The PDK used here is IHP SG13G2 with a modified .lib file: the timing, capacitance and power values were changed, while the .lef, .gds and wire RC files are unchanged. All results below are for the modified .lib, and differ from what the original PDK gives.

File: config.mk
export PLATFORM = ihp-sg13g2
export DESIGN_NAME = serial_adder_flat
export DESIGN_NICKNAME = d
export VERILOG_FILES = /design/src/rtl/serial_adder_if.sv /design/src/rtl/serial_adder.sv /design/src/flat_wrapper.sv
export SDC_FILE = /design/constraint.sdc
export NUM_CORES = 1
export LEC_CHECK = 0
export ABC_AREA = 0
export BUFFER_PORTS_ARGS = -buffer_cell sg13g2_buf_2
export CAP_MARGIN = 0
export CORE_UTILIZATION = 53
export CTS_CLUSTER_DIAMETER = 30
export CTS_CLUSTER_SIZE = 8
export DETAILED_ROUTE_END_ITERATION = 12
export LIB_FILES = /design/modified/sg13g2_stdcell_typ_1p20V_25C.lib
export PLACE_DENSITY = 0.78
export SETUP_SLACK_MARGIN = 0.15
export SLEW_MARGIN = 20
export SYNTH_ARGS = -nofsm -noshare
export SYNTH_HDL_FRONTEND = slang
export SYNTH_SLANG_ARGS = --single-unit
export TNS_END_PERCENT = 10
File: constraint.sdc
create_clock -name clk -period 6.35 [get_ports clk]
set_input_delay 0.9525 -clock clk [delete_from_list [all_inputs] [get_ports clk]]
set_output_delay 0.9525 -clock clk [all_outputs]
set_load 0.02 [all_outputs]
File: src/rtl/serial_adder_if.sv
// Start/done handshake bundle for the bit-serial adder.
// The controller side drives operands and start; the adder side returns
// busy, the done strobe and the registered result.
interface serial_adder_if #(
    parameter int WIDTH = 8
);
    logic             start;
    logic [WIDTH-1:0] a;
    logic [WIDTH-1:0] b;
    logic             cin;
    logic             busy;
    logic             done;
    logic [WIDTH-1:0] sum;
    logic             cout;

    modport master (
        output start, a, b, cin,
        input  busy, done, sum, cout
    );

    modport slave (
        input  start, a, b, cin,
        output busy, done, sum, cout
    );
endinterface

File: src/rtl/serial_adder.sv
// Bit-serial adder: captures a, b and cin on an accepted start, then adds
// LSB-first through one full-adder cell with a registered carry, one bit per
// clock. The result is written to sum/cout on the edge that enters DONE and
// is held there until the next completed operation.
module serial_adder #(
    parameter int WIDTH = 8
) (
    input  logic           clk,
    input  logic           rst,
    serial_adder_if.slave  bus
);

    // Bit counter only has to reach WIDTH-1; it never wraps within an op.
    localparam int CW = (WIDTH > 1) ? $clog2(WIDTH) : 1;
    localparam logic [CW-1:0] LAST_BIT = CW'(WIDTH - 1);

    typedef enum logic [1:0] {
        IDLE  = 2'd0,
        SHIFT = 2'd1,
        DONE  = 2'd2
    } state_t;

    state_t           state_q, state_d;
    logic [WIDTH-1:0] ra_q, ra_d;
    logic [WIDTH-1:0] rb_q, rb_d;
    logic [WIDTH-1:0] sr_q, sr_d;
    logic             c_q, c_d;
    logic [CW-1:0]    cnt_q, cnt_d;
    logic [WIDTH-1:0] sum_q, sum_d;
    logic             cout_q, cout_d;
    logic             busy_q, busy_d;
    logic             done_q, done_d;

    // The single full-adder cell working on the current LSBs.
    logic s_bit;
    logic maj;
    assign s_bit = ra_q[0] ^ rb_q[0] ^ c_q;
    assign maj   = (ra_q[0] & rb_q[0]) | (ra_q[0] & c_q) | (rb_q[0] & c_q);

    // Next-state, datapath and registered-output decode.
    always_comb begin
        state_d = state_q;
        ra_d    = ra_q;
        rb_d    = rb_q;
        sr_d    = sr_q;
        c_d     = c_q;
        cnt_d   = cnt_q;
        sum_d   = sum_q;
        cout_d  = cout_q;

        case (state_q)
            IDLE: begin
                if (bus.start) begin
                    ra_d    = bus.a;
                    rb_d    = bus.b;
                    c_d     = bus.cin;
                    sr_d    = '0;
                    cnt_d   = '0;
                    state_d = SHIFT;
                end
            end
            SHIFT: begin
                c_d   = maj;
                sr_d  = {s_bit, sr_q[WIDTH-1:1]};
                ra_d  = {1'b0, ra_q[WIDTH-1:1]};
                rb_d  = {1'b0, rb_q[WIDTH-1:1]};
                cnt_d = cnt_q + CW'(1);
                if (cnt_q == LAST_BIT) begin
                    sum_d   = {s_bit, sr_q[WIDTH-1:1]};
                    cout_d  = maj;
                    state_d = DONE;
                end
            end
            DONE: begin
                // start is deliberately not looked at here
                state_d = IDLE;
            end
            default: begin
                state_d = IDLE;
            end
        endcase

        // Status flags are flopped alongside the state they describe.
        busy_d = (state_d != IDLE);
        done_d = (state_d == DONE);
    end

    // State and datapath registers; reset abandons any op in flight.
    always_ff @(posedge clk or posedge rst) begin
        if (rst) begin
            state_q <= IDLE;
            ra_q    <= '0;
            rb_q    <= '0;
            sr_q    <= '0;
            c_q     <= 1'b0;
            cnt_q   <= '0;
            sum_q   <= '0;
            cout_q  <= 1'b0;
            busy_q  <= 1'b0;
            done_q  <= 1'b0;
        end else begin
            state_q <= state_d;
            ra_q    <= ra_d;
            rb_q    <= rb_d;
            sr_q    <= sr_d;
            c_q     <= c_d;
            cnt_q   <= cnt_d;
            sum_q   <= sum_d;
            cout_q  <= cout_d;
            busy_q  <= busy_d;
            done_q  <= done_d;
        end
    end

    assign bus.busy = busy_q;
    assign bus.done = done_q;
    assign bus.sum  = sum_q;
    assign bus.cout = cout_q;

endmodule

File: src/flat_wrapper.sv
// flat-port wrapper written by rule: the top's interface ports become plain ports
module serial_adder_flat 
#(
    parameter int WIDTH = 8
)
  (clk, rst, bus_start, bus_a, bus_b, bus_cin, bus_busy, bus_done, bus_sum, bus_cout);
  serial_adder_if #(.WIDTH(WIDTH)) bus_i ();
  input  logic clk;
  input  logic rst;
  input wire logic [$bits(bus_i.start)-1:0] bus_start;
  input wire logic [$bits(bus_i.a)-1:0] bus_a;
  input wire logic [$bits(bus_i.b)-1:0] bus_b;
  input wire logic [$bits(bus_i.cin)-1:0] bus_cin;
  output wire logic [$bits(bus_i.busy)-1:0] bus_busy;
  output wire logic [$bits(bus_i.done)-1:0] bus_done;
  output wire logic [$bits(bus_i.sum)-1:0] bus_sum;
  output wire logic [$bits(bus_i.cout)-1:0] bus_cout;
  assign bus_i.start = bus_start;
  assign bus_i.a = bus_a;
  assign bus_i.b = bus_b;
  assign bus_i.cin = bus_cin;
  assign bus_busy = bus_i.busy;
  assign bus_done = bus_i.done;
  assign bus_sum = bus_i.sum;
  assign bus_cout = bus_i.cout;
  serial_adder #(.WIDTH(WIDTH)) u_core (.clk(clk), .rst(rst), .bus(bus_i));
endmodule
File: ihp-sg13g2_excerpts/config.mk
# From ihp-sg13g2/config.mk (excerpt)
# A value set with ?= is a default, which the design's own settings replace.
export DONT_USE_CELLS += \
sg13g2_lgcp_1 \
sg13g2_sighold \
sg13g2_slgcp_1 \
sg13g2_dfrbp_2
export MIN_ROUTING_LAYER    ?= Metal2
export MAX_ROUTING_LAYER    ?= Metal5
File: ihp-sg13g2_excerpts/tech.lef
# From ihp-sg13g2/lef/sg13g2_tech.lef (excerpt)
LAYER Metal2
  TYPE ROUTING ;
  DIRECTION VERTICAL ;
  PITCH 0.48 ;
  WIDTH 0.20 ;
END Metal2
LAYER Metal3
  TYPE ROUTING ;
  DIRECTION HORIZONTAL ;
  PITCH 0.42 ;
  WIDTH 0.20 ;
END Metal3
LAYER Metal4
  TYPE ROUTING ;
  DIRECTION VERTICAL ;
  PITCH 0.48 ;
  WIDTH 0.20 ;
END Metal4
LAYER Metal5
  TYPE ROUTING ;
  DIRECTION HORIZONTAL ;
  PITCH 0.42 ;
  WIDTH 0.20 ;
END Metal5
# From ihp-sg13g2/lef/sg13g2_stdcell.lef (excerpt)
SITE CoreSite
  CLASS CORE ;
  SIZE 0.48 BY 3.78 ;
END CoreSite
File: ihp-sg13g2_excerpts/setRC.tcl
# From ihp-sg13g2/setRC.tcl (excerpt)
# kohm/um and pF/um, for estimates until the routed wires are extracted.
set_layer_rc -layer Metal2 -resistance 2.53519E-03 -capacitance 1.69121E-04
set_layer_rc -layer Metal3 -resistance 1.54329E-03 -capacitance 1.82832E-04
set_layer_rc -layer Metal4 -resistance 6.31424E-04 -capacitance 1.66454E-04
set_layer_rc -layer Metal5 -resistance 6.84051E-04 -capacitance 8.57431E-05
set_wire_rc -signal -resistance 2.07259E-03 -capacitance 1.73072E-04
set_wire_rc -clock -resistance 2.48603E-03 -capacitance 1.44812E-04
File: ihp-sg13g2_excerpts/modified/cells.lib
/* modified .lib: these are not the original PDK's values */
/* An excerpt, not the whole library; the values are the modified ones that the flow read. Cells:
   for some kinds of gate, the type with the most total area after synthesis (run 1). Some cells of
   the worst setup path after synthesis (run 1) are included. Delay tables are given for some arcs
   of that path, cut to the rows and columns near its slews and loads. Of an arc's conditions, only
   those that set its delay on the path are kept. The other tables are samples, cut to their first
   index points. Other cells, attributes and tables are omitted. */
/* /design/modified/sg13g2_stdcell_typ_1p20V_25C.lib (modified) */
library (sg13g2_stdcell_typ_1p20V_25C) {
  delay_model : table_lookup;
  capacitive_load_unit (1,pf);
  leakage_power_unit : "1pW";
  time_unit : "1ns";
  voltage_unit : "1V";
  input_threshold_pct_fall : 50;
  input_threshold_pct_rise : 50;
  nom_voltage : 1.2;
  output_threshold_pct_fall : 50;
  output_threshold_pct_rise : 50;
  slew_lower_threshold_pct_fall : 20;
  slew_lower_threshold_pct_rise : 20;
  slew_upper_threshold_pct_fall : 80;
  slew_upper_threshold_pct_rise : 80;
  power_lut_template (POWER_7x7ds1) {
    variable_1 : input_transition_time;
    variable_2 : total_output_net_capacitance;
  }
  lu_table_template (TIMING_DELAY_7x7ds1) {
    variable_1 : input_net_transition;
    variable_2 : total_output_net_capacitance;
  }
  power_lut_template (passive_POWER_7x1ds1) {
    variable_1 : input_transition_time;
  }
  cell (sg13g2_a22oi_1) {
    area : 10.8486;
    cell_leakage_power : 162.472;
    pin (Y) {
      direction : "output";
      function : "!((A1*A2)+(B1*B2))";
      timing () {
        related_pin : "B1";
        timing_sense : negative_unate;
        timing_type : combinational;
        when : "(A1 * !A2)";
        cell_fall (TIMING_DELAY_7x7ds1) {
          index_1 ("0.174, 0.3294");
          index_2 ("0.001, 0.0234, 0.039");
          values ( \
            "0.121124, 0.302034, 0.403557", \
            "0.152929, 0.379658, 0.493689" \
          );
        }
      }
    }
    pin (A1) {
      direction : "input";
      capacitance : 0.00328983;
      rise_capacitance : 0.0032654;
      fall_capacitance : 0.00331425;
    }
    pin (A2) {
      direction : "input";
      capacitance : 0.00328143;
      rise_capacitance : 0.00333588;
      fall_capacitance : 0.00322699;
    }
    pin (B1) {
      direction : "input";
      capacitance : 0.00322014;
      rise_capacitance : 0.00336555;
      fall_capacitance : 0.00307474;
    }
    pin (B2) {
      direction : "input";
      capacitance : 0.00319631;
      rise_capacitance : 0.00326352;
      fall_capacitance : 0.00312912;
    }
  }
  cell (sg13g2_and3_1) {
    area : 12.7008;
    cell_leakage_power : 101.197;
    pin (X) {
      direction : "output";
      function : "(A*B*C)";
      timing () {
        related_pin : "A";
        timing_sense : positive_unate;
        timing_type : combinational;
        cell_rise (TIMING_DELAY_7x7ds1) {
          index_1 ("0.0186, 0.0966");
          index_2 ("0.001, 0.0234");
          values ( \
            "0.122265, 0.225091", \
            "0.165512, 0.269032" \
          );
        }
      }
    }
    pin (A) {
      direction : "input";
      capacitance : 0.00385429;
      rise_capacitance : 0.00384347;
      fall_capacitance : 0.0038651;
    }
    pin (B) {
      direction : "input";
      capacitance : 0.0038219;
      rise_capacitance : 0.00388593;
      fall_capacitance : 0.00375788;
    }
    pin (C) {
      direction : "input";
      capacitance : 0.00383417;
      rise_capacitance : 0.00391645;
      fall_capacitance : 0.00375189;
    }
  }
  cell (sg13g2_buf_4) {
    area : 14.5152;
    cell_leakage_power : 347.475;
    pin (X) {
      direction : "output";
      function : "A";
      timing () {
        related_pin : "A";
        timing_sense : positive_unate;
        timing_type : combinational;
        cell_rise (TIMING_DELAY_7x7ds1) {
          index_1 ("0.0186, 0.0966, 0.174");
          index_2 ("0.001, 0.0936, 0.156");
          values ( \
            "0.0786576, 0.162584, 0.211448", \
            "0.124944, 0.210183, 0.258793", \
            "0.157697, 0.245681, 0.294103" \
          );
        }
      }
    }
    pin (A) {
      direction : "input";
      capacitance : 0.0055162;
      rise_capacitance : 0.00575021;
      fall_capacitance : 0.00528221;
    }
  }
  cell (sg13g2_dfrbpq_1) {
    area : 48.9888;
    cell_leakage_power : 525.831;
    pin (Q) {
      direction : "output";
      function : "IQ";
      timing () {
        related_pin : "CLK";
        timing_sense : non_unate;
        timing_type : rising_edge;
        cell_rise (TIMING_DELAY_7x7ds1) {
          index_1 ("0.0186, 0.0966");
          index_2 ("0.001, 0.0234");
          values ( \
            "0.261041, 0.369999", \
            "0.323785, 0.433702" \
          );
        }
      }
    }
    pin (CLK) {
      direction : "input";
      capacitance : 0.00368367;
      rise_capacitance : 0.00394924;
      fall_capacitance : 0.00337385;
      internal_power () {
        rise_power (passive_POWER_7x1ds1) {
          index_1 ("0.0186, 0.0966, 0.174");
          values ( \
            "0.0197738, 0.0190823, 0.0191296" \
          );
        }
      }
    }
    pin (D) {
      direction : "input";
      capacitance : 0.00188809;
      rise_capacitance : 0.00187467;
      fall_capacitance : 0.00190153;
    }
    pin (RESET_B) {
      direction : "input";
      capacitance : 0.00676526;
      rise_capacitance : 0.00677846;
      fall_capacitance : 0.00675425;
    }
    ff (IQ,IQN) {
      clear : "RESET_B'";
      clocked_on : "CLK";
      next_state : "D";
    }
  }
  cell (sg13g2_inv_1) {
    area : 5.4432;
    cell_leakage_power : 58.593;
    pin (Y) {
      direction : "output";
      function : "!(A)";
      timing () {
        related_pin : "A";
        timing_sense : negative_unate;
        timing_type : combinational;
        cell_rise (TIMING_DELAY_7x7ds1) {
          index_1 ("0.0186, 0.0966, 0.174");
          index_2 ("0.001, 0.0234");
          values ( \
            "0.0326979, 0.134986", \
            "0.0633351, 0.202533", \
            "0.0786403, 0.256038" \
          );
        }
      }
    }
    pin (A) {
      direction : "input";
      capacitance : 0.00441587;
      rise_capacitance : 0.00449557;
      fall_capacitance : 0.00433619;
    }
  }
  cell (sg13g2_mux2_1) {
    area : 18.144;
    cell_leakage_power : 211.852;
    pin (X) {
      direction : "output";
      function : "(!S*A0)+(S*A1)";
      timing () {
        related_pin : "A0";
        timing_sense : positive_unate;
        timing_type : combinational;
        cell_rise (TIMING_DELAY_7x7ds1) {
          index_1 ("0.0186, 0.0966, 0.174");
          index_2 ("0.001, 0.0234, 0.039");
          values ( \
            "0.0832059, 0.157582, 0.204333", \
            "0.120608, 0.195335, 0.242187", \
            "0.14606, 0.221728, 0.26873" \
          );
        }
      }
      internal_power () {
        related_pin : "S";
        rise_power (POWER_7x7ds1) {
          index_1 ("0.0186, 0.0966");
          index_2 ("0.001, 0.0234, 0.039");
          values ( \
            "0.00989368, 0.0103085, 0.0103385", \
            "0.00979412, 0.0101879, 0.0102516" \
          );
        }
      }
    }
    pin (A0) {
      direction : "input";
      capacitance : 0.00297519;
      rise_capacitance : 0.00302062;
      fall_capacitance : 0.00292975;
    }
    pin (A1) {
      direction : "input";
      capacitance : 0.00308653;
      rise_capacitance : 0.00313178;
      fall_capacitance : 0.00304128;
    }
    pin (S) {
      direction : "input";
      capacitance : 0.00540383;
      rise_capacitance : 0.00545335;
      fall_capacitance : 0.00535431;
    }
  }
  cell (sg13g2_nand2_1) {
    area : 7.2576;
    cell_leakage_power : 55.247;
    pin (Y) {
      direction : "output";
      function : "!(A*B)";
      timing () {
        related_pin : "A";
        timing_sense : negative_unate;
        timing_type : combinational;
        cell_rise (TIMING_DELAY_7x7ds1) {
          index_1 ("0.0186, 0.0966");
          index_2 ("0.001, 0.0234, 0.039");
          values ( \
            "0.027716, 0.10597, 0.158717", \
            "0.0533208, 0.158006, 0.212635" \
          );
        }
      }
    }
    pin (A) {
      direction : "input";
      capacitance : 0.0043289;
      rise_capacitance : 0.00439146;
      fall_capacitance : 0.00426633;
    }
    pin (B) {
      direction : "input";
      capacitance : 0.00446718;
      rise_capacitance : 0.00464405;
      fall_capacitance : 0.0042903;
    }
  }
  cell (sg13g2_nor2b_1) {
    area : 9.072;
    pin (Y) {
      direction : "output";
      function : "!(A+!B_N)";
      timing () {
        related_pin : "B_N";
        timing_sense : positive_unate;
        timing_type : combinational;
        cell_rise (TIMING_DELAY_7x7ds1) {
          index_1 ("0.0186, 0.0966");
          index_2 ("0.001, 0.0234, 0.039");
          values ( \
            "0.0970523, 0.274319, 0.395542", \
            "0.142329, 0.31993, 0.441526" \
          );
        }
      }
    }
    pin (A) {
      direction : "input";
      capacitance : 0.00309889;
      rise_capacitance : 0.00317722;
      fall_capacitance : 0.00302055;
    }
    pin (B_N) {
      direction : "input";
      capacitance : 0.00240189;
      rise_capacitance : 0.0024339;
      fall_capacitance : 0.00236988;
    }
  }
  cell (sg13g2_nor2b_2) {
    area : 12.7008;
    cell_leakage_power : 289.121;
    pin (Y) {
      direction : "output";
      function : "!(A+!B_N)";
    }
    pin (A) {
      direction : "input";
      capacitance : 0.00601195;
      rise_capacitance : 0.00617766;
      fall_capacitance : 0.00584625;
    }
    pin (B_N) {
      direction : "input";
      capacitance : 0.0028413;
      rise_capacitance : 0.00288852;
      fall_capacitance : 0.00279408;
    }
  }
  cell (sg13g2_o21ai_1) {
    area : 9.072;
    cell_leakage_power : 87.3816;
    pin (Y) {
      direction : "output";
      function : "!((A1+A2)*B1)";
      timing () {
        related_pin : "A2";
        timing_sense : negative_unate;
        timing_type : combinational;
        cell_rise (TIMING_DELAY_7x7ds1) {
          index_1 ("0.0966, 0.174");
          index_2 ("0.001, 0.0234");
          values ( \
            "0.107235, 0.30743", \
            "0.132421, 0.34989" \
          );
        }
      }
      internal_power () {
        related_pin : "B1";
        rise_power (POWER_7x7ds1) {
          index_1 ("0.0186, 0.0966, 0.174");
          index_2 ("0.001, 0.0234, 0.039");
          values ( \
            "0.00189875, 0.00247455, 0.002466", \
            "0.0017268, 0.00220992, 0.00225361", \
            "0.00189305, 0.00204774, 0.00220062" \
          );
        }
      }
    }
    pin (A1) {
      direction : "input";
      capacitance : 0.00404586;
      rise_capacitance : 0.00415702;
      fall_capacitance : 0.0039347;
    }
    pin (A2) {
      direction : "input";
      capacitance : 0.00400872;
      rise_capacitance : 0.00423305;
      fall_capacitance : 0.00378439;
    }
    pin (B1) {
      direction : "input";
      capacitance : 0.00385156;
      rise_capacitance : 0.00395954;
      fall_capacitance : 0.00374357;
    }
  }
  cell (sg13g2_or2_1) {
    area : 9.072;
    cell_leakage_power : 110.299;
    pin (X) {
      direction : "output";
      function : "(A+B)";
      timing () {
        related_pin : "A";
        timing_sense : positive_unate;
        timing_type : combinational;
        cell_rise (TIMING_DELAY_7x7ds1) {
          index_1 ("0.0186, 0.0966");
          index_2 ("0.001, 0.0234");
          values ( \
            "0.0569304, 0.123564", \
            "0.0944657, 0.161628" \
          );
        }
      }
    }
    pin (A) {
      direction : "input";
      capacitance : 0.00244406;
      rise_capacitance : 0.00243471;
      fall_capacitance : 0.00245341;
    }
    pin (B) {
      direction : "input";
      capacitance : 0.00227415;
      rise_capacitance : 0.00232547;
      fall_capacitance : 0.00222282;
    }
  }
  cell (sg13g2_xnor2_1) {
    area : 14.5152;
    cell_leakage_power : 200.61;
    pin (Y) {
      direction : "output";
      function : "!(A^B)";
      timing () {
        related_pin : "A";
        timing_sense : non_unate;
        timing_type : combinational;
        cell_rise (TIMING_DELAY_7x7ds1) {
          index_1 ("0.0186, 0.0966");
          index_2 ("0.001, 0.0234");
          values ( \
            "0.084314, 0.288943", \
            "0.127004, 0.338804" \
          );
        }
      }
    }
    pin (A) {
      direction : "input";
      capacitance : 0.00674615;
      rise_capacitance : 0.00678598;
      fall_capacitance : 0.00670632;
    }
    pin (B) {
      direction : "input";
      capacitance : 0.00610597;
      rise_capacitance : 0.00613153;
      fall_capacitance : 0.00608041;
    }
  }
}
Results with the modified .lib:
Yosys cells after proc, flatten, opt, wreduce, memory -nomap -nowiden
Cells that the tools add are included.
{"block": "word_totals", "register_bits": 41, "input_bits": 20, "output_inout_bits": 11, "wordCells": 40}
{"block": "op_classes", "n_addsub": 1, "n_eq_ne": 4, "muxes": 13, "bitwise_logic": 7, "reduce_logical": 5}
{"operator": "$pmux 8 s2", "n": 3}
{"operator": "$mux 8", "n": 3}
{"operator": "$pmux 3 s2", "n": 1}
{"operator": "$mux 2", "n": 2}
{"operator": "$pmux 2 s2", "n": 1}
{"operator": "$reduce_and 2->1", "n": 2}
{"operator": "$reduce_bool 2->1", "n": 2}
{"operator": "$add 3x1->3 const B", "n": 1}
{"operator": "$and 1x1->1", "n": 3}
{"operator": "$eq 3x3->1 const B", "n": 1}
{"operator": "$mux 3", "n": 1}
{"operator": "$eq 2x1->1 const B", "n": 1}
{"operator": "$eq 2x2->1 const B", "n": 1}
{"operator": "$logic_not 2->1", "n": 1}
{"operator": "$ne 2x2->1 const B", "n": 1}
{"operator": "$or 1x1->1", "n": 2}
{"operator": "$pmux 1 s2", "n": 1}
{"operator": "$xor 1x1->1", "n": 2}
{"operator": "$mux 1", "n": 1}

Longest topological paths before layout
Gate-level depths: netlist (run 1).
{"block": "logic_depth", "word_depth": 4, "ltp_mapped": 5}

Worst setup path before layout (run 1)
No wires, ideal clock.
{"block": "synth_timing", "kind": "input-to-reg", "from": "input bus_start", "to": "register u_core.ra_q[0]", "arrival_time_ps": 1450, "required_ps": 6120, "slack_ps": 4670, "path_stages": 3, "n_path_buf": 0, "path_cell_list": "nor2b_1 a22oi_1 o21ai_1"}
{"block": "synth_via", "elab_chain_cells": 2}
{"element": "start, declared", "line": "flat_wrapper.sv:10", "rtl": "input wire logic [$bits(bus_i.start)-1:0] bus_start;"}
{"element": "$ne 2x2->1 (no source line)"}
{"element": "$reduce_and 2->1 (no source line)"}
{"element": "end signal, assigned", "line": "serial_adder.sv:103", "rtl": "ra_q <= ra_d;"}
{"element": "end, declared", "line": "serial_adder.sv:24", "rtl": "logic [WIDTH-1:0] ra_q, ra_d;"}
No other way between the ends.
A chain may end at the register's enable or synchronous reset.

Cells and area after synthesis (run 1), for the excerpt's cell types
{"cell_type": "dfrbpq_1", "n": 39, "total_area_um2": 1910.6}
{"cell_type": "o21ai_1", "n": 37, "total_area_um2": 335.7}
{"cell_type": "mux2_1", "n": 12, "total_area_um2": 217.7}
{"cell_type": "a22oi_1", "n": 19, "total_area_um2": 206.1}
{"cell_type": "inv_1", "n": 12, "total_area_um2": 65.3}
{"cell_type": "nand2_1", "n": 9, "total_area_um2": 65.3}
{"cell_type": "buf_4", "n": 4, "total_area_um2": 58.1}
{"cell_type": "xnor2_1", "n": 2, "total_area_um2": 29.0}
{"cell_type": "nor2b_2", "n": 2, "total_area_um2": 25.4}
{"cell_type": "or2_1", "n": 2, "total_area_um2": 18.1}
{"cell_type": "and3_1", "n": 1, "total_area_um2": 12.7}
{"cell_type": "nor2b_1", "n": 1, "total_area_um2": 9.1}
{"cell_type": "types not in the excerpt (14)", "n": 21, "total_area_um2": 215.9}
{"cell_type": "all cells", "n": 161, "total_area_um2": 3169.0}

Worst setup path after synthesis (run 1), arc by arc
No wires, ideal clock.
{"block": "synth_path_start", "kind": "input-to-reg", "port_arrival_ns": 0.9525}
{"cell_type": "nor2b_1", "arc": "B_N->Y", "edge_in_out": "rise->rise", "input_slew_ns": 0.0000, "load_cap_pF": 0.0168, "cell_delay_ns": 0.2115}
{"cell_type": "a22oi_1", "arc": "B1->Y", "edge_in_out": "rise->fall", "input_slew_ns": 0.2554, "load_cap_pF": 0.0038, "cell_delay_ns": 0.1633}
{"cell_type": "o21ai_1", "arc": "A2->Y", "edge_in_out": "fall->rise", "input_slew_ns": 0.1205, "load_cap_pF": 0.0019, "cell_delay_ns": 0.1230}
{"block": "synth_path_end", "arrival_time_ns": 1.4502, "required_ns": 6.1203, "slack_ns": 4.6701}

Results with the modified .lib:
==> out/results.tsv, run 1 <==
metric	value	unit
share of cells above drive strength 1	23.0	%
fin. max-slew vios	0	
cell mode on critical path	buf_1	
Resize count post-CTS	0	
RSZ-0062 raised after global routing	no	
Worst Skew	0.00557	ns
Setup crit start	rst	
post-synthesis cell count	161	
Metal4 WL	67	um
CP required	6.29	ns
RR Endpoint	u_core.rb_q[0]$_DFFE_PP0P_	
top-area cell type share of the netlist area	60.3	%
I/O Buffers	30	
non-filler cells, final	209	
Final Hold Fails	0	
slew at the pin closest to its max-slew limit	0.443	ns
DR vias	1308	
WP buf/inv	5	
number of DRC markers in iteration 0	92	
critical path class	in -> async	
CP max stage delay	0.33	ns
dominant cell type by area after synthesis	dfrbpq_1	
die area	12600	um2
Syn Std Cell Area	3170	um2
Die Wd	112	um
Worst Hold Class	reg -> reg	
Post-CTS Setup Inserts	0	
syn_area_per_cell	19.7	um2
Synthesized Nets	181	
initial antenna violation count	0	
PwrDens	345	nW/um2
crit path time final	2.16	ns
Hold Path End	u_core.bus.sum[0]$_DFFE_PP0P_	
CTS root buf	buf_4	
crit-path max FO	8	
drt pass-1 iters	4	
Slew HR	82.3	%
initial core utilization	54.6	%
delay-heaviest family, CP	buffers and inverters	
# Taps	0	
outcome	finished, final reports clean	
CTS sink cnt	39	
Sum Neg Setup Slack	0	ns
Core Area	5810	um2
setup violators final	0	
fill count	299	
Die Y	112	um
Startpoint Class	primary input	
vias in the first global route	1378	
synth top area cells	dfrbpq_1, o21ai_1, mux2_1	
wire length on Metal2	2.69	mm
CTS hold repair buffers	0	
sequential area share after synthesis	60.3	%
detailed-route DRC error count	0	
worst vdd ir	2.05	mV
Max Cap Viol	0	
CTS tree	done	
Pleak	168	nW
CP arrival	2.10	ns
Worst-Skew Late Latency	0.28	ns
Critical Path Sink Type	async pin	
crit-path cells	buf_2 > inv_1 > buf_1 > buf_1 > buf_1	
cell row count	20	
Max clock buf depth	2	
Netlist cell types	26	
Fmax	0.464	GHz
Routed Antenna Nets	0	
Worst-path clk slew	0.05	ns
largest net degree at the start of global routing	9	
first-pass GRT wire length	8.36	mm
Yosys reg bits	39	
Worst R2R Start	u_core.state_q[0]$_DFF_PP0_	
Metal3 WL	2.40	mm
RD Place Congestion	0.500	
Antenna diodes	0	
total CTS buffers	9	
placed insts	199	
R2R depth	6	
drt total wl	5.16	mm
hold_sp	u_core.bus.sum[0]$_DFFE_PP0P_	
crit path max-delay cell type	buf_1	
Syn. warnings	1	
reg2reg setup slack	4.39	ns
I/O pin count	31	
cell depth of the worst hold path	1	
synthesis-to-layout area growth	13.7	%
max-fanout violation count	0	
Layout Nets	230	
post-DP HPWL	3.96	mm
fin crit share	34.0	%
Max H-tree Level	3	
Overflow after GRT	0	
Vias/cell	6.26	
drt wl/cell	24.7	um
gr usage total	6.12	%
==> synth_stat cells <==
| master | count |
|---|---|
| nand2_2 | 2 |
| buf_1 | 1 |
| and3_1 | 1 |
| nor2_1 | 2 |
| a21o_1 | 1 |
| inv_1 | 12 |
| nor2b_2 | 2 |
| nand4_1 | 1 |
| and2_1 | 1 |
| buf_2 | 4 |
| nor4_1 | 2 |
| nand2_1 | 9 |
| nand2b_1 | 1 |
| nor4_2 | 1 |
| mux2_1 | 12 |
| nor2b_1 | 1 |
| a21oi_1 | 1 |
| dfrbpq_1 | 39 |
| a22oi_1 | 19 |
| nand3_1 | 1 |
| xnor2_1 | 2 |
| nor2_2 | 1 |
| or2_1 | 2 |
| buf_4 | 4 |
| o21ai_1 | 37 |
| inv_4 | 2 |
==> registers in the layout (all words and copies together), names as in the netlist <==
name / count
u_core.rb_q: 8
u_core.bus.busy: 1
u_core.state_q: 1
u_core.c_q: 1
u_core.bus.sum: 8
u_core.ra_q: 8
u_core.cnt_q: 3
u_core.sr_q: 7
u_core.bus.cout: 1
u_core.bus.done: 1
==> worst register-to-register path, stage by stage, from the launching register on <==
cell and delay (ns):
dfrbpq_1 0.56, buf_1 0.29, buf_1 0.25, nor2_2 0.21, buf_1 0.19, o21ai_1 0.16, o21ai_1 0.09
==> report_power, final <==
part,switching [W],total (W),internal (W)
Sequential,0.0000538,0.000890,0.000837
Combinational,0.000114,0.000221,0.000107
Clock,0.0000639,0.000133,0.0000686
Total,0.000232,0.00124,0.00101
==> logic make-up after synthesis <==
family | count (synthesis) | share of synthesized area [%]
XOR/XNOR | 2 | 0.916
AO/OA/AOI/OAI | 58 | 17.8
buffers and inverters | 23 | 5.95
flip-flops | 39 | 60.3
AND/OR/NAND/NOR | 27 | 8.19
multiplexers | 12 | 6.87
==> through the flow <==
stage / power, W / utilization, % / cell area (um2) / hold slack [ns] / setup WS, ns
after floorplan: 0.00106 / - / 3170 / 0.449 / 3.44
after global placement: 0.00112 / 59.7 / 3460 / 0.470 / 3.97
after detailed placement: 0.00112 / 59.7 / 3460 / 0.472 / 3.89
after CTS: 0.00125 / 62.1 / 3600 / 0.501 / 4.18
after global routing: 0.00129 / 62.1 / 3600 / 0.519 / 4.11
final: 0.00124 / 62.1 / 3600 / 0.496 / 4.19
==> worst max-delay path by stage <==
stage | end | slack [ns] | depth (start not counted)
4_1_cts | u_core.rb_q[4]$_DFFE_PP0P_ | 4.18 | 5
3_3_place_gp | u_core.rb_q[4]$_DFFE_PP0P_ | 3.97 | 5
5_1_grt | u_core.rb_q[5]$_DFFE_PP0P_ | 4.11 | 5
6_report | u_core.rb_q[4]$_DFFE_PP0P_ | 4.19 | 5
2_1_floorplan | u_core.bus.busy$_DFF_PP0_ | 3.44 | 1
3_5_place_dp | u_core.rb_q[4]$_DFFE_PP0P_ | 3.89 | 5
==> per-layer routing <==
| metal | share of wire (%) | global-route usage (%) |
|---|---|---|
| Metal3 | 47 | 10.3 |
| Metal5 | 0 | 0 |
| Metal4 | 1.3 | 0 |
| Metal2 | 52 | 14.7 |
==> final cells by class <==
cell class | count | area [um2] | share of cell area, %
inverter | 14 | 87.1 | 2.42
multi-input combinational | 99 | 1070 | 29.7
clock buffer | 10 | 140 | 3.88
sequential | 39 | 1910 | 53.0
timing repair buffer | 47 | 396 | 11.0
==> placed cells by master, fill, tap and decap left out, types with 2 or more instances in the layout <==
cell / synthesis / layout
nand2_1: 9 / 9
nor2b_2: 2 / 2
nand2_2: 2 / 2
xnor2_1: 2 / 2
buf_4: 4 / 9
a22oi_1: 19 / 19
inv_1: 12 / 12
nor2_1: 2 / 2
buf_1: 1 / 17
mux2_1: 12 / 12
buf_2: 4 / 31
or2_1: 2 / 2
o21ai_1: 37 / 37
dfrbpq_1: 39 / 39
nor4_1: 2 / 2
inv_4: 2 / 2
Note: power is estimated with default switching activity, not from simulation.
==> inputs of run 2 (changes only) <==
--- a/config.mk
+++ b/config.mk
@@ -8,12 +8,12 @@
 export ABC_AREA = 0
 export BUFFER_PORTS_ARGS = -buffer_cell sg13g2_buf_2
 export CAP_MARGIN = 0
-export CORE_UTILIZATION = 53
+export CORE_UTILIZATION = 50
 export CTS_CLUSTER_DIAMETER = 30
 export CTS_CLUSTER_SIZE = 8
 export DETAILED_ROUTE_END_ITERATION = 12
 export LIB_FILES = /design/modified/sg13g2_stdcell_typ_1p20V_25C.lib
-export PLACE_DENSITY = 0.78
+export PLACE_DENSITY = 0.77
 export SETUP_SLACK_MARGIN = 0.15
 export SLEW_MARGIN = 20
 export SYNTH_ARGS = -nofsm -noshare
==> constraint.sdc (replaced) <==
create_clock -name clk -period 1.9 [get_ports clk]
set_input_delay 0.285 -clock clk [delete_from_list [all_inputs] [get_ports clk]]
set_output_delay 0.285 -clock clk [all_outputs]
set_load 0.02 [all_outputs]
Results with the modified .lib:
==> out/results.tsv, run 2 (synthesized netlist as in run 1, its figures left out) <==
metric	value	unit	change
DR vias	1379		+5.4%
detailed-route DRC error count	0		unchanged
Sum Neg Setup Slack	0	ns	unchanged
Util after Layout	60.5	%	-1.6 points
fin area	3620	um2	+0.45%
CTS tree	done		
Final Hold Fails	0		unchanged
CTS hold repair buffers	0		unchanged
cell row count	20		unchanged
RSZ-0062 raised after global routing	no		
Worst Hold Class	in -> reg		
outcome	finished, final reports clean		
Max Cap Viol	0		unchanged
Fmax	0.635	GHz	
Setup crit start	u_core.state_q[0]$_DFF_PP0_		
Startpoint Class	register		
Worst R2R Start	u_core.state_q[0]$_DFF_PP0_		
initial core utilization	52.9	%	-1.7 points
slew at the pin closest to its max-slew limit	0.329	ns	-0.115 ns
Slew HR	86.9	%	+4.6 points
drt total wl	5.38	mm	+4.4%
fin. max-slew vios	0		unchanged
RD Place Congestion	0.494		-1.2%
Pleak	177	nW	+5.1%
share of cells above drive strength 1	23.2	%	+0.26 points
synthesis-to-layout area growth	14.2	%	
Max clock buf depth	2		unchanged
Resize count post-CTS	0		unchanged
Worst-path clk slew	0.05	ns	about the same
critical path class	reg -> reg		
commonest non-fill, non-tap cell in the layout	dfrbpq_1		
Antenna diodes	0		unchanged
Die Wd	115	um	+2.0%
total CTS buffers	9		unchanged
crit path time final	1.57	ns	
reg2reg setup slack	0.33	ns	-4.06 ns
wire length on Metal2	2.75	mm	+2.4%
number of DRC markers in iteration 0	99		+7.6%
# Taps	0		unchanged
fin crit share	82.8	%	
crit path capture	u_core.rb_q[3]$_DFFE_PP0P_		
hold_sp	bus_a[7]		
placed insts	201		+1.0%
Critical Path Sink Type	register		
gr usage total	6.29	%	+0.17 points
Vias/cell	6.54		+4.4%
CP arrival	1.62	ns	-0.48 ns
Metal4 WL	178	um	+170%
CP required	1.95	ns	-4.34 ns
Max H-tree Level	3		unchanged
drt wl/cell	25.5	um	+3.4%
R2R depth	5		-1
die area	13100	um2	+4.1%
post-DP HPWL	4.15	mm	+4.8%
I/O pin count	31		unchanged
crit-path max FO	8		unchanged
max-fanout violation count	0		unchanged
Post-CTS Setup Inserts	0		unchanged
vias in the first global route	1447		+5.0%
CTS root buf	buf_4		
Layout Nets	232		+0.87%
Die Y	115	um	+2.0%
CTS sink cnt	39		unchanged
worst vdd ir	8.50	mV	+320%
first-pass GRT wire length	8.83	mm	+5.6%
largest net degree at the start of global routing	9		unchanged
RR Endpoint	u_core.rb_q[3]$_DFFE_PP0P_		
Core Area	5990	um2	+3.1%
drt pass-1 iters	4		unchanged
most frequent cells in the layout	dfrbpq_1, o21ai_1, buf_2		
Metal3 WL	2.44	mm	+1.4%
Worst-Skew Late Latency	0.27	ns	about the same
Overflow after GRT	0		unchanged
setup violators final	0		unchanged
initial antenna violation count	0		unchanged
non-filler cells, final	211		+0.96%
Area after DPL	3480	um2	+0.47%
I/O Buffers	30		unchanged
Routed Antenna Nets	0		unchanged
Worst Skew	0.00352	ns	-0.00204 ns
PwrDens	1150	nW/um2	+230%
-- run 2: cell types whose count changed in the layout (fill, tap and decap cells not counted) --
cell   previous run  this run
buf_1            17        19
inv_1            12        11
inv_2             0         1
-- run 2: report_power, final --
part | internal, W | switching [W]
logic | 0.000366 | 0.000401
registers | 0.00280 | 0.000175
clock network | 0.000229 | 0.000209
total | 0.00339 | 0.000784
-- run 2: routing by layer --
metal	vias to the layer above	part of all wire, %	GRT usage (%)
Metal5	-	0.28	0
Metal4	2	3.3	0.110
Metal3	45	45	9.60
Metal2	621	51	16.2
Metal1	711	-	-
-- run 2: critical path, cell delays in order, from the launching register on --
cell and delay, ns:
dfrbpq_1 0.41, buf_1 0.22, nor2_2 0.27, buf_1 0.25, o21ai_1 0.12, o21ai_1 0.07
-- run 2: layout make-up --
class,instances,area (um2)
sequential,39,1910
clock buffer,10,140
fill,322,2370
timing repair buffer,49,410
multi-input combinational,99,1070
inverter,14,88.9
-- run 2: worst min-delay path by stage --
stage | endpoint | slack (ns) | cells past startpoint
after floorplan | u_core.ra_q[7]$_DFFE_PP0P_ | 0.44 | 2
after global placement | u_core.rb_q[2]$_DFFE_PP0P_ | 0.47 | 2
after detailed placement | u_core.bus.sum[0]$_DFFE_PP0P_ | 0.47 | 1
after CTS | u_core.ra_q[7]$_DFFE_PP0P_ | 0.25 | 3
after global routing | u_core.ra_q[7]$_DFFE_PP0P_ | 0.27 | 3
final | u_core.ra_q[7]$_DFFE_PP0P_ | 0.26 | 3
-- run 2: through the flow --
stage / setup slack, ns / hold slack, ns / power (W)
global route: 0.174 / 0.266 / 0.00432
global placement: 0.428 / 0.470 / 0.00373
detailed placement: 0.340 / 0.466 / 0.00377
CTS: 0.326 / 0.254 / 0.00419
finish: 0.326 / 0.262 / 0.00418
floorplan: 0.458 / 0.442 / 0.00354
